## src/rtl/fastram_pkg.sv

```systemverilog
// -----------------------------------------------------------------------------
// fastram_pkg
// Shared declarations for the FastRAM DRAM sequencer slice.
//   state_e          : sequencer state encoding (also exposed for debug)
//   DEF_REFRESH_DIV  : CLKCPU cycles between refresh requests (15.6 us @ 25 MHz)
//   DEF_PRECHARGE    : cycles all RAS stay high between DRAM operations
//   DEF_REF_RAS_CYC  : cycles RAS stays low during a CBR refresh
//   cnt_width()      : width of a counter that must hold values 0..n-1
// -----------------------------------------------------------------------------
package fastram_pkg;

  typedef enum logic [2:0] {
    IDLE = 3'd0,
    ROW  = 3'd1,
    COL  = 3'd2,
    CAS  = 3'd3,
    HOLD = 3'd4,
    PRE  = 3'd5,
    RCAS = 3'd6,
    RRAS = 3'd7
  } state_e;

  localparam int DEF_REFRESH_DIV = 390;
  localparam int DEF_PRECHARGE   = 2;
  localparam int DEF_REF_RAS_CYC = 3;

  // A counter for 1 still needs one bit, so clamp the $clog2 result.
  function automatic int cnt_width(input int n);
    return (n > 1) ? $clog2(n) : 1;
  endfunction

endpackage

```

## src/rtl/fastram_dram_sequencer_if.sv

```systemverilog
// -----------------------------------------------------------------------------
// fastram_dram_sequencer_if
// Bus between the address decoder / ramcpld pins and the DRAM sequencer.
//   Decoder side : REQ, RW20, BANK, BE[3:0]
//   DRAM side    : RAS[1:0], CAS[3:0], RAM_MUX, RAMOE (all strobes active-low)
//   Status       : RAM_READY_N (to DSACK logic), REF_BUSY
//
// Handshake: REQ is the request; it is raised by the decoder for a FastRAM
// hit and held until the CPU cycle ends. RAM_READY_N low is the acknowledge:
// data is on the bus (read) or being written. The cycle completes when REQ
// drops; strobes and RAM_READY_N release together on the following edge.
// A REQ that drops before RAM_READY_N asserts aborts the cycle without CAS.
// -----------------------------------------------------------------------------
interface fastram_dram_sequencer_if;

  logic       REQ;
  logic       RW20;
  logic       BANK;
  logic [3:0] BE;
  logic [1:0] RAS;
  logic [3:0] CAS;
  logic       RAM_MUX;
  logic       RAMOE;
  logic       RAM_READY_N;
  logic       REF_BUSY;

  modport master (
    output REQ, RW20, BANK, BE,
    input  RAS, CAS, RAM_MUX, RAMOE, RAM_READY_N, REF_BUSY
  );

  modport slave (
    input  REQ, RW20, BANK, BE,
    output RAS, CAS, RAM_MUX, RAMOE, RAM_READY_N, REF_BUSY
  );

endinterface

```

## src/rtl/fastram_refresh_timer.sv

```systemverilog
// -----------------------------------------------------------------------------
// fastram_refresh_timer
// Free-running refresh interval counter plus a saturating count of refreshes
// still owed to the DRAM.
//   CLKCPU     in   clock
//   RESET      in   asynchronous, active-low
//   done_i     in   one-cycle pulse: a CBR refresh has just completed
//   tick_o     out  high in the cycle the interval counter is at zero
//   pending_o  out  refreshes owed, 0..3
// -----------------------------------------------------------------------------
module fastram_refresh_timer
  import fastram_pkg::*;
#(
  parameter int REFRESH_DIV = DEF_REFRESH_DIV
) (
  input  logic       CLKCPU,
  input  logic       RESET,
  input  logic       done_i,
  output logic       tick_o,
  output logic [1:0] pending_o
);

  localparam int CW = cnt_width(REFRESH_DIV);
  localparam logic [CW-1:0] CNT_LOAD = CW'(REFRESH_DIV - 1);

  logic [CW-1:0] cnt_q, cnt_d;
  logic [1:0]    pend_q, pend_d;

  always_comb begin
    tick_o = (cnt_q == '0);
    cnt_d  = tick_o ? CNT_LOAD : (cnt_q - CW'(1));
    pend_d = pend_q;
    // A tick and a completion in the same cycle cancel out.
    if (tick_o && !done_i && (pend_q != 2'd3)) begin
      pend_d = pend_q + 2'd1;
    end else if (!tick_o && done_i && (pend_q != 2'd0)) begin
      pend_d = pend_q - 2'd1;
    end
  end

  always_ff @(posedge CLKCPU or negedge RESET) begin
    if (!RESET) begin
      cnt_q  <= CNT_LOAD;
      pend_q <= 2'd0;
    end else begin
      cnt_q  <= cnt_d;
      pend_q <= pend_d;
    end
  end

  assign pending_o = pend_q;

endmodule

```

## src/rtl/fastram_dram_sequencer.sv

```systemverilog
// -----------------------------------------------------------------------------
// fastram_dram_sequencer
// Owns the FastRAM DRAM array: runs RAS/CAS/address-mux sequences for decoded
// CPU accesses and CAS-before-RAS refreshes, arbitrating the single array.
//   CLKCPU         in   clock, all state changes on the rising edge
//   RESET          in   asynchronous, active-low
//   bus            slave modport of fastram_dram_sequencer_if
//   dbg_state_o    out  current sequencer state
//   dbg_pending_o  out  refreshes owed
// All DRAM-facing outputs are registered.
// -----------------------------------------------------------------------------
module fastram_dram_sequencer
  import fastram_pkg::*;
#(
  parameter int REFRESH_DIV = DEF_REFRESH_DIV,
  parameter int PRECHARGE   = DEF_PRECHARGE,
  parameter int REF_RAS_CYC = DEF_REF_RAS_CYC
) (
  input  logic                       CLKCPU,
  input  logic                       RESET,
  fastram_dram_sequencer_if.slave    bus,
  output state_e                     dbg_state_o,
  output logic [1:0]                 dbg_pending_o
);

  localparam int PW = cnt_width(PRECHARGE);
  localparam int RW = cnt_width(REF_RAS_CYC);
  localparam logic [PW-1:0] PRE_LOAD  = PW'(PRECHARGE - 1);
  localparam logic [RW-1:0] RREF_LOAD = RW'(REF_RAS_CYC - 1);

  state_e        state_q;
  logic [1:0]    ras_q;
  logic [3:0]    cas_q;
  logic          mux_q;
  logic          oe_q;
  logic          rdy_q;
  logic          busy_q;
  logic          rw_q;
  logic [3:0]    be_q;
  logic [PW-1:0] pre_cnt_q;
  logic [RW-1:0] rref_cnt_q;

  logic          tick;
  logic [1:0]    pending;
  logic          refresh_done;
  logic          refresh_go;

  // Completion is signalled on the edge that leaves RRAS, so the pending
  // count drops at the same moment the sequencer enters precharge.
  assign refresh_done = (state_q == RRAS) && (rref_cnt_q == '0);
  // A tick arriving this cycle already counts as owed, so it beats REQ.
  assign refresh_go   = tick || (pending != 2'd0);

  fastram_refresh_timer #(
    .REFRESH_DIV (REFRESH_DIV)
  ) u_timer (
    .CLKCPU    (CLKCPU),
    .RESET     (RESET),
    .done_i    (refresh_done),
    .tick_o    (tick),
    .pending_o (pending)
  );

  always_ff @(posedge CLKCPU or negedge RESET) begin
    if (!RESET) begin
      state_q    <= IDLE;
      ras_q      <= 2'b11;
      cas_q      <= 4'b1111;
      mux_q      <= 1'b1;
      oe_q       <= 1'b1;
      rdy_q      <= 1'b1;
      busy_q     <= 1'b0;
      rw_q       <= 1'b0;
      be_q       <= 4'b0000;
      pre_cnt_q  <= '0;
      rref_cnt_q <= '0;
    end else begin
      case (state_q)
        IDLE: begin
          if (refresh_go) begin
            state_q <= RCAS;
            cas_q   <= 4'b0000;
            busy_q  <= 1'b1;
          end else if (bus.REQ) begin
            state_q <= ROW;
            rw_q    <= bus.RW20;
            be_q    <= bus.BE;
            ras_q   <= bus.BANK ? 2'b01 : 2'b10;
            mux_q   <= 1'b1;
          end
        end

        ROW, COL: begin
          if (!bus.REQ) begin
            // Abort before CAS: only RAS was low, nothing was acknowledged.
            state_q   <= PRE;
            ras_q     <= 2'b11;
            mux_q     <= 1'b1;
            pre_cnt_q <= PRE_LOAD;
          end else if (state_q == ROW) begin
            state_q <= COL;
            mux_q   <= 1'b0;
          end else begin
            // BE=0000 still acknowledges so the CPU cycle cannot hang.
            state_q <= CAS;
            cas_q   <= ~be_q;
            oe_q    <= ~rw_q;
            rdy_q   <= 1'b0;
          end
        end

        CAS, HOLD: begin
          if (!bus.REQ) begin
            state_q   <= PRE;
            ras_q     <= 2'b11;
            cas_q     <= 4'b1111;
            mux_q     <= 1'b1;
            oe_q      <= 1'b1;
            rdy_q     <= 1'b1;
            pre_cnt_q <= PRE_LOAD;
          end else begin
            state_q <= HOLD;
          end
        end

        PRE: begin
          if (pre_cnt_q == '0) begin
            state_q <= IDLE;
          end else begin
            pre_cnt_q <= pre_cnt_q - PW'(1);
          end
        end

        RCAS: begin
          // CAS has been low for a full cycle; now drop both RAS for CBR.
          state_q    <= RRAS;
          ras_q      <= 2'b00;
          rref_cnt_q <= RREF_LOAD;
        end

        RRAS: begin
          if (rref_cnt_q == '0) begin
            state_q   <= PRE;
            ras_q     <= 2'b11;
            cas_q     <= 4'b1111;
            busy_q    <= 1'b0;
            pre_cnt_q <= PRE_LOAD;
          end else begin
            rref_cnt_q <= rref_cnt_q - RW'(1);
          end
        end

        default: begin
          state_q <= IDLE;
        end
      endcase
    end
  end

  assign bus.RAS         = ras_q;
  assign bus.CAS         = cas_q;
  assign bus.RAM_MUX     = mux_q;
  assign bus.RAMOE       = oe_q;
  assign bus.RAM_READY_N = rdy_q;
  assign bus.REF_BUSY    = busy_q;

  assign dbg_state_o     = state_q;
  assign dbg_pending_o   = pending;

endmodule

```

## src/flat_wrapper.sv

```systemverilog
// flat-port wrapper written by rule: the top's interface ports become plain ports
module fastram_dram_sequencer_flat import fastram_pkg::*;
#(
  parameter int REFRESH_DIV = DEF_REFRESH_DIV,
  parameter int PRECHARGE   = DEF_PRECHARGE,
  parameter int REF_RAS_CYC = DEF_REF_RAS_CYC
)
  (CLKCPU, RESET, dbg_state_o, dbg_pending_o, bus_REQ, bus_RW20, bus_BANK, bus_BE, bus_RAS, bus_CAS, bus_RAM_MUX, bus_RAMOE, bus_RAM_READY_N, bus_REF_BUSY);
  fastram_dram_sequencer_if bus_i ();
  input  logic CLKCPU;
  input  logic RESET;
  output state_e dbg_state_o;
  output logic [1:0] dbg_pending_o;
  input wire logic [$bits(bus_i.REQ)-1:0] bus_REQ;
  input wire logic [$bits(bus_i.RW20)-1:0] bus_RW20;
  input wire logic [$bits(bus_i.BANK)-1:0] bus_BANK;
  input wire logic [$bits(bus_i.BE)-1:0] bus_BE;
  output wire logic [$bits(bus_i.RAS)-1:0] bus_RAS;
  output wire logic [$bits(bus_i.CAS)-1:0] bus_CAS;
  output wire logic [$bits(bus_i.RAM_MUX)-1:0] bus_RAM_MUX;
  output wire logic [$bits(bus_i.RAMOE)-1:0] bus_RAMOE;
  output wire logic [$bits(bus_i.RAM_READY_N)-1:0] bus_RAM_READY_N;
  output wire logic [$bits(bus_i.REF_BUSY)-1:0] bus_REF_BUSY;
  assign bus_i.REQ = bus_REQ;
  assign bus_i.RW20 = bus_RW20;
  assign bus_i.BANK = bus_BANK;
  assign bus_i.BE = bus_BE;
  assign bus_RAS = bus_i.RAS;
  assign bus_CAS = bus_i.CAS;
  assign bus_RAM_MUX = bus_i.RAM_MUX;
  assign bus_RAMOE = bus_i.RAMOE;
  assign bus_RAM_READY_N = bus_i.RAM_READY_N;
  assign bus_REF_BUSY = bus_i.REF_BUSY;
  fastram_dram_sequencer #(.REFRESH_DIV(REFRESH_DIV), .PRECHARGE(PRECHARGE), .REF_RAS_CYC(REF_RAS_CYC)) u_core (.CLKCPU(CLKCPU), .RESET(RESET), .bus(bus_i), .dbg_state_o(dbg_state_o), .dbg_pending_o(dbg_pending_o));
endmodule
```

## config.mk

```make
export PLATFORM = ihp-sg13g2
export DESIGN_NAME = fastram_dram_sequencer_flat
export DESIGN_NICKNAME = d
export VERILOG_FILES = /design/src/rtl/fastram_pkg.sv /design/src/rtl/fastram_dram_sequencer_if.sv /design/src/rtl/fastram_refresh_timer.sv /design/src/rtl/fastram_dram_sequencer.sv /design/src/flat_wrapper.sv
export SDC_FILE = /design/constraint.sdc
export NUM_CORES = 1
export LEC_CHECK = 0
export BUFFER_PORTS_ARGS = -buffer_cell sg13g2_buf_2
export CORE_ASPECT_RATIO = 0.6
export CORE_MARGIN = 18
export CORE_UTILIZATION = 36
export CTS_BUF_LIST = sg13g2_buf_4
export CTS_CLUSTER_SIZE = 8
export DETAILED_ROUTE_END_ITERATION = 8
export GPL_TIMING_DRIVEN = 1
export PLACE_DENSITY_LB_ADDON = 0.3
export SYNTH_ARGS = -nofsm -noshare
export SYNTH_HDL_FRONTEND = slang
export SYNTH_HIERARCHICAL = 1
export SYNTH_SLANG_ARGS = --single-unit
```

## constraint.sdc

```tcl
create_clock -name CLKCPU -period 1.1 [get_ports CLKCPU]
set_input_delay 0.165 -clock CLKCPU [delete_from_list [all_inputs] [get_ports CLKCPU]]
set_output_delay 0.165 -clock CLKCPU [all_outputs]
set_load 0.03 [all_outputs]
```

==> results of run 1 <==
power by group through the flow:
stage | clock network [uW] | registers (uW) | logic [uW]
floorplan | 0 | 2260 | 914
global placement | 0 | 2240 | 1470
detailed placement | 0 | 2230 | 1480
CTS | 578 | 2230 | 1490
global route | 635 | 2270 | 1710
finish | 560 | 2230 | 1550
metrics by stage:
stage / std cells / utilization (%) / hold WS, ps / TNS [ps] / worst slack, ps
after global placement: 239 / 43.59 / 296.6 / 0 / 17.14
after floorplan: 182 / - / 248.0 / -1005 / -121.6
after detailed placement: 240 / 43.68 / 299.1 / -131.3 / -37.14
after global routing: 255 / 46.90 / 111.7 / -1712 / -172.8
final: 255 / 46.90 / 135.5 / -395.0 / -81.72
after CTS: 252 / 45.61 / 123.3 / -302.8 / -36.83
cells by family (layout without fill, tap and decap cells):
kind of cell              after synthesis  count (layout)  share of synthesized area [%]
AOI/OAI and AO/OA                      51              51                          16.93
buffers and inverters                  22              95                          5.229
xor gates and xnor gates                3               3                          1.426
muxes                                   7               7                          4.160
DFF                                    32              32                          51.34
and+or+nand+nor                        67              67                          20.92
cell usage in the layout, fill, tap and decap left out, types with 3 or more instances in the layout:
| cell | count |
|---|---|
| nand2_1 | 16 |
| nor2_1 | 10 |
| nor3_1 | 3 |
| o21ai_1 | 19 |
| buf_4 | 12 |
| or2_1 | 3 |
| buf_1 | 37 |
| or3_1 | 6 |
| nand2b_1 | 5 |
| a221oi_1 | 5 |
| inv_1 | 16 |
| mux2_1 | 7 |
| and2_1 | 3 |
| buf_2 | 27 |
| nand3_1 | 5 |
| a21o_1 | 4 |
| a22oi_1 | 7 |
| dfrbpq_1 | 29 |
| nor4_2 | 4 |
| a21oi_1 | 15 |
| buf_8 | 3 |
| dfrbpq_2 | 3 |
Yosys cell counts (3+ instances only):
master	number	area share, %
a21o_1	4	1.7
a21oi_1	16	4.8
a221oi_1	5	2.4
a22oi_1	7	2.5
and2_1	3	0.89
buf_2	3	0.89
dfrbpq_1	32	51
inv_1	16	2.9
mux2_1	7	4.2
nand2_1	16	3.8
nand2b_1	5	1.5
nand3_1	5	1.5
nor2_1	11	2.6
nor2b_1	3	0.89
nor3_1	5	1.5
nor4_2	3	2.1
o21ai_1	19	5.6
or2_1	3	0.89
or3_1	6	2.5
cell type report:
| cell class | count | area [um2] | share of cell area (%) |
|---|---|---|---|
| inverters | 16 | 87.09 | 2.302 |
| clock buffers | 9 | 130.6 | 3.453 |
| multi-input cells | 128 | 1364 | 36.07 |
| repair buffers | 70 | 627.8 | 16.59 |
| flip-flops and latches | 32 | 1573 | 41.58 |
routing by layer:
metal / wire, um / share of wire [%] / vias to the layer above
Metal4: 62 / 1.0 / 0
Metal2: 2687 / 44 / 683
Metal5: 0 / 0 / -
Metal3: 3371 / 55 / 17
Metal1: - / - / 812
timing repair:
action	in CTS	in global routing
pin swaps	3	8
setup buffers	3	6
gates resized for setup	2	13
endpoints found under the setup margin	15	24
flip-flops by register name, indices dropped and copies added, names as in the netlist, 2 cells and up:
signal and flops:
u_core/u_timer/pending_o 2, u_core/bus.RAS 2, u_core/rref_cnt_q 2, u_core/u_timer/cnt_q 9
u_core/be_q 4, u_core/bus.CAS 4, u_core/dbg_state_o 3
how the worst max path moves through the flow:
stage	slack, ps	end	depth (start not counted)
finish	-80	u_core/bus.CAS[3]	8
global route	-170	u_core/bus.CAS[1]	8
CTS	-40	u_core/bus.RAM_MUX	6
detailed placement	-40	u_core/bus.RAM_MUX	6
global placement	20	u_core/bus.CAS[3]	7
floorplan	-120	u_core/bus.CAS[0]	6
==> reports/metrics.cfg, run 1 <==
[place]
place_hpwl_um = 4789
place_congestion = 0.4855
io_buffers = 23
dpl_cell_area_um2 = 3524

[timing]
fin_ws_ps = -81.72
hold_violations = 0
maxSlewViolCount = 0
fin_crit_sh_pct = 107.4
max_slew_margin_pct = 90.26
fmax_mhz = 846.2
setup_viol = 13
rsz0062_at_grt = yes
skew_ps = 7.264
post-route-min-period_ps = 1182
drv_fanout = 0
worst_pin_slew_ps = 244.2

[cells_and_area]
area_growth_pct = 23.89
drive_above_1_share_pct = 22.35
final_nets = 266
diodes = 0
final_cell_area_um2 = 3783
nFillCells = 479

[setup_path]
path_buf_inv = 2
max_stage_delay_ps = 180
path_cells = or3_1 > nor4_2 > buf_1 > nor3_2 > a221oi_1 > buf_2 > a22oi_1 > o21ai_1
crit_arrival_ps = 1270
critPathLaunchType = register
cp.required_ps = 1180
r2r_slack_ps = -80
reg2reg_to = u_core/bus.CAS[3]
worstSetupPathType = reg -> reg
endpoint_kind = register
crit-reg2reg-launch = u_core/u_timer/cnt_q[5]
r2r_cells = 8
critPathTopFamily = simple AND/OR/NAND/NOR gates
cp-startpoint = u_core/u_timer/cnt_q[5]
path_max_fanout = 4
cp_slowest_cell = dfrbpq_1

[status]
failed_checks = negative setup slack
outcome = complete, but fails checks

[die]
pin_count = 24
n_tap_cell = 0
dieArea_um2 = 16630
core.rowCount = 18
die_h_um = 107.3
core_um2 = 8067
die_w_um = 154.9
start_util_pct = 37.85

[job]
maxCapViolations = 0

[yosys]
seq_area_frac_synth_pct = 51.34
yosys_register_bits = 32
yosys_warnings = 5
ys_types = 30
synthesis.area_um2 = 3054
syn_nets = 191
synth-main-ff-cell = dfrbpq_1
syn_area_per_cell_um2 = 16.78
syn_inst = 182

[grt]
grt_pass1_vias = 1616
grt_max_degree = 9
top_usage_layer = Metal3
grt_use_total_pct = 5.484
grt_pass1_wl_um = 9936
grtUsagemetal3_pct = 10.97
antenna_found_initial = 0
grtUsagemetal2_pct = 10.87
grtUsagemetal4_pct = 0
grt_overflow = 0

[cts]
clock_path_buffers = 2
h-tree-depth = 3
cts.sinks = 32
cts_root_buffer = buf_4
cts_tree = done
clk_latency_ps = 220
hold_buffers = 0
cts_made_buffers = 9
path_clk_slew_ps = 40

[power_and_ir_drop]
power_density_nw_per_um2 = 1148
p_switching_uw = 1335
p_clk_share_pct = 12.9
p_leak_uw = 0.2883
pwr-share-seq_pct = 51.4
sw_frac_of_total_pct = 30.73
power_frac_comb_pct = 35.7
internal-power_uw = 3008
total_power_uw = 4343
ir_drop_v = 0.01234

[drt]
antenna_left = 0
wl_um = 6121
post-route-drc-count = 0
drtPass1Iterations = 4
drtIter0Drc = 66
via_per_inst = 5.929
routed-via-count = 1512
wl_per_cell_um = 24.00

[hold_path]
whs_endpoint = u_core/be_q[1]
min_path_cells = 2
hp-start = bus_BE[1]
hold_path.class = in -> reg

No activity file was read; power rests on OpenSTA's default activity.
==> run 2, diff against run 1 <==
--- a/config.mk
+++ b/config.mk
@@ -8,7 +8,7 @@
 export BUFFER_PORTS_ARGS = -buffer_cell sg13g2_buf_2
 export CORE_ASPECT_RATIO = 0.6
 export CORE_MARGIN = 18
-export CORE_UTILIZATION = 36
+export CORE_UTILIZATION = 30
 export CTS_BUF_LIST = sg13g2_buf_4
 export CTS_CLUSTER_SIZE = 8
 export DETAILED_ROUTE_END_ITERATION = 8
==> run 2 against run 1 <==
The flow still finishes with violations (negative setup slack). Maximum frequency increased by 5.0%. Critical path depth decreased by 2. Worst setup slack improved by 56 ps. Global-route usage decreased by 0.83 points. Core utilization decreased by 8.9 points. Sequential power about the same. Largest power group unchanged. Highest routed layer is now Metal5.
==> reports/metrics.cfg, run 2 (synthesis results as in run 1) <==
[setup_path]
cp.required_ps = 1180
worstSetupPathType = reg -> reg
cp_slowest_cell = nor4_2
r2r_cells = 6
reg2reg_to = u_core/bus.RAM_MUX
path_cells = nand3b_1 > nor4_2 > or3_1 > nor2_2 > mux2_1 > a221oi_1
crit_arrival_ps = 1210
endpoint_kind = register
crit-reg2reg-launch = u_core/u_timer/cnt_q[1]
r2r_slack_ps = -30
max_stage_delay_ps = 200
path_buf_inv = 0
critPathLaunchType = register
critPathTopFamily = simple AND/OR/NAND/NOR gates
path_max_fanout = 4
cp-startpoint = u_core/u_timer/cnt_q[1]

[power_and_ir_drop]
p_switching_uw = 1323
power_density_nw_per_um2 = 1149
p_leak_uw = 0.3942
power_frac_comb_pct = 35.0
sw_frac_of_total_pct = 30.89
ir_drop_v = 0.005552
internal-power_uw = 2959
total_power_uw = 4282
pwr-share-seq_pct = 51.7
p_clk_share_pct = 13.3

[die]
pin_count = 24
die_w_um = 166.3
dieArea_um2 = 18980
die_h_um = 114.2
core_um2 = 9798
n_tap_cell = 0
start_util_pct = 31.17
core.rowCount = 20

[timing]
skew_ps = 3.882
drv_fanout = 0
rsz0062_at_grt = yes
fmax_mhz = 888.3
hold_violations = 0
setup_viol = 6
maxSlewViolCount = 0
fin_crit_sh_pct = 102.3
fin_ws_ps = -25.71
max_slew_margin_pct = 90.37
holdWs_ps = 131.3
post-route-min-period_ps = 1126
worst_pin_slew_ps = 241.5

[cells_and_area]
utilization_pct = 38.04
nFillCells = 638
area_growth_pct = 22.04
final_cell_area_um2 = 3727
drive_above_1_share_pct = 19.61
final_nets = 266
regMostFlops = u_core/u_timer/cnt_q
largest_reg_flops = 9
layout_commonest_cell = buf_1
layout_common_cells = buf_1, dfrbpq_1, buf_2
diodes = 0

[drt]
via_per_inst = 5.871
wl_um = 6020
drtIter0Drc = 70
post-route-drc-count = 0
wl_per_cell_um = 23.61
antenna_left = 0
drtPass1Iterations = 4
routed-via-count = 1497

[cts]
h-tree-depth = 3
cts_root_buffer = buf_4
cts_made_buffers = 9
path_clk_slew_ps = 40
clk_latency_ps = 220
cts.sinks = 32
cts_tree = done
clock_path_buffers = 2

[grt]
grt_max_degree = 9
grt_use_total_pct = 4.655
grt_overflow = 0
antenna_found_initial = 0
grt_pass1_vias = 1615
grt_pass1_wl_um = 9619

[place]
io_buffers = 23
place_hpwl_um = 4671
place_congestion = 0.4643
dpl_cell_area_um2 = 3544

[hold_path]
whs_endpoint = u_core/be_q[0]
hp-start = bus_BE[0]
min_path_cells = 2
hold_path.class = in -> reg

[job]
maxCapViolations = 0

[status]
failed_checks = negative setup slack
outcome = complete, but fails checks

run 2: changes by cell type in the layout (fill, tap and decap cells not counted), moves of 2 or more:
cell	change
dfrbpq_1	+2
buf_4	-3
dfrbpq_2	-2
buf_1	+3
run 2: layout make-up:
class | count | area (um2) | share of cell area, %
Sequential cell | 32 | 1569 | 42.11
Multi-Input combinational cell | 128 | 1348 | 36.17
Timing Repair Buffer | 70 | 591.5 | 15.87
Clock buffer | 9 | 130.6 | 3.505
Inverter | 16 | 87.09 | 2.337
run 2: worst max path at each step:
| stage | endpoint | slack, ps | cells past startpoint |
|---|---|---|---|
| floorplan | u_core/bus.CAS[0] | -120 | 6 |
| global placement | u_core/bus.RAM_MUX | 20 | 6 |
| detailed placement | u_core/bus.RAM_MUX | -30 | 6 |
| CTS | u_core/bus.RAM_MUX | -30 | 6 |
| global route | u_core/bus.RAM_MUX | -130 | 6 |
| finish | u_core/bus.RAM_MUX | -30 | 6 |
run 2: power by group through the flow:
| stage | logic [uW] | registers [uW] | clock network (uW) |
|---|---|---|---|
| 4_1_cts | 1480 | 2220 | 583 |
| 2_1_floorplan | 914 | 2260 | 0 |
| 6_report | 1500 | 2220 | 568 |
| 3_3_place_gp | 1460 | 2240 | 0 |
| 3_5_place_dp | 1480 | 2230 | 0 |
| 5_1_grt | 1660 | 2260 | 638 |
run 2: through the flow:
stage / TNS (ps) / instances / setup slack (ps)
after floorplan: -1005 / 182 / -121.6
after global placement: 0 / 242 / 21.77
after detailed placement: -48.91 / 242 / -31.63
after CTS: -32.68 / 251 / -28.85
after global routing: -1317 / 255 / -133.0
final: -50.09 / 255 / -25.71
run 2: layer usage:
layer   wire (um)  vias up  GRT usage, %
Metal5          5        -             0
Metal4        108        2             0
Metal3       3096       25         8.725
Metal2       2810      655         10.04
Metal1          -      815             -
run 2: what timing repair did:
action | in CTS | in global routing
hold buffers | 0 | 0
gates resized for setup | 0 | 6
endpoints found under the setup margin | 7 | 14
setup buffers | 0 | 4
pin swaps | 4 | 7
==> run 3, diff against run 2 <==
--- a/config.mk
+++ b/config.mk
@@ -6,6 +6,8 @@
 export NUM_CORES = 1
 export LEC_CHECK = 0
 export BUFFER_PORTS_ARGS = -buffer_cell sg13g2_buf_2
+export CELL_PAD_IN_SITES_DETAIL_PLACEMENT = 0
+export CELL_PAD_IN_SITES_GLOBAL_PLACEMENT = 1
 export CORE_ASPECT_RATIO = 0.6
 export CORE_MARGIN = 18
 export CORE_UTILIZATION = 30
==> run 3 against run 2 <==
The run still ends with negative setup slack unresolved. Register-to-register slack hardly changed. Sequential power barely moved. Cell area rose by 1.3%. Critical path depth is 1 higher. Count of clock-buffer cells in the layout did not move. Combinational power is essentially flat. Routed wire length increased by 3.2%. Critical endpoint unchanged. Via count up 5.8%. Total power up 0.21%. Maximum frequency is 0.10% lower. Clock skew increased by 2.8 ps. Die area stayed put.
==> reports/metrics.cfg, run 3 (synthesis results as in run 1) <==
[timing]
maxSlewViolCount = 0
tns_ps = -134.2
max_slew_margin_pct = 91.62
worst_pin_slew_ps = 210.1
hold_violations = 0
fmax_mhz = 887.4
drv_fanout = 0
fin_crit_sh_pct = 102.4
setup_viol = 8
holdWs_ps = 135.1
skew_ps = 6.689
fin_ws_ps = -26.85
post-route-min-period_ps = 1127
rsz0062_at_grt = yes

[grt]
grt_use_total_pct = 4.692
grt_pass1_wl_um = 9712
grt_max_degree = 9
grt_pass1_vias = 1664
grt_overflow = 0
antenna_found_initial = 0

[power_and_ir_drop]
total_power_uw = 4291
ir_drop_v = 0.01090
power_density_nw_per_um2 = 1137
p_leak_uw = 0.3890

[cts]
cts_root_buffer = buf_4
cts.sinks = 32
hold_buffers = 0
h-tree-depth = 3
cts_tree = done
cts_made_buffers = 9
clk_latency_ps = 220
clock_path_buffers = 2
path_clk_slew_ps = 40

[cells_and_area]
layout_common_cells = buf_1, dfrbpq_1, buf_2
area_growth_pct = 23.59
final_cell_area_um2 = 3774
diodes = 0
largest_reg_flops = 9
drive_above_1_share_pct = 19.01
final_nets = 274
regMostFlops = u_core/u_timer/cnt_q
utilization_pct = 38.52
layout_commonest_cell = buf_1

[job]
maxCapViolations = 0

[drt]
drtPass1Iterations = 4
via_per_inst = 6.023
wl_um = 6211
antenna_left = 0
drtIter0Drc = 63
routed-via-count = 1584
wl_per_cell_um = 23.62
post-route-drc-count = 0

[place]
place_hpwl_um = 4880
place_congestion = 0.4583
dpl_cell_area_um2 = 3544
io_buffers = 23

[setup_path]
cp.required_ps = 1180
endpoint_kind = register
worstSetupPathType = reg -> reg
crit_arrival_ps = 1210
path_max_fanout = 3
critPathLaunchType = register

[die]
n_tap_cell = 0
die_h_um = 114.2
dieArea_um2 = 18980
start_util_pct = 31.17
core_um2 = 9798
core.rowCount = 20
pin_count = 24
die_w_um = 166.3

[status]
failed_checks = negative setup slack
outcome = complete, but fails checks

[hold_path]
hold_path.class = in -> reg

-- run 3: where the power goes --
group / internal, uW / switching [uW]
combinational: 617 / 910
sequential: 2050 / 154
clock: 298 / 259
total: 2970 / 1320
-- run 3: final cells by class --
class / instances / area, um2
multi-input cells: 128 / 1352
repair buffers: 78 / 636.9
fillers: 647 / 6024
clock buffers: 9 / 130.6
inverters: 16 / 87.09
flip-flops and latches: 32 / 1568
-- run 3: final timing paths --
check                                             start  slack, ps  cells after the start                    to
max in group asynchronous                         RESET        690                      2     u_core/bus.CAS[1]
worst min register to register        u_core/bus.RAS[0]        300                      2     u_core/bus.RAS[0]
worst max-delay path            u_core/u_timer/cnt_q[1]        -30                      7    u_core/bus.RAM_MUX
worst max register to register  u_core/u_timer/cnt_q[1]        -30                      7    u_core/bus.RAM_MUX
min in group asynchronous                         RESET        320                      2  u_core/rref_cnt_q[0]
worst min-delay path                          bus_BE[1]        140                      2        u_core/be_q[1]
-- run 3: worst max-delay path, cell delays in order (launching register included) --
cell,delay (ps)
dfrbpq_1,180
nand3b_1,140
nor4_2,170
or3_1,140
buf_2,80
nor2_2,30
mux2_1,120
a221oi_1,130
-- run 3: layer usage --
metal | wire (um) | global-route usage, % | up-vias
Metal4 | 51 | 0 | 4
Metal2 | 2794 | 9.712 | 721
Metal1 | - | - | 831
Metal3 | 3358 | 9.086 | 28
Metal5 | 6 | 0 | -
-- run 3: repair_timing --
| item | in CTS | in global routing |
|---|---|---|
| pin swaps | 5 | 2 |
| resized for setup | 1 | 4 |
| setup buffers | 3 | 5 |
| endpoints found under the setup margin | 14 | 17 |
-- run 3: metrics by stage --
step / worst slack (ps) / instances
3_3_place_gp: -52.42 / 246
3_5_place_dp: -95.30 / 246
5_1_grt: -89.51 / 263
6_report: -26.85 / 263
2_1_floorplan: -121.6 / 182
4_1_cts: -20.34 / 258
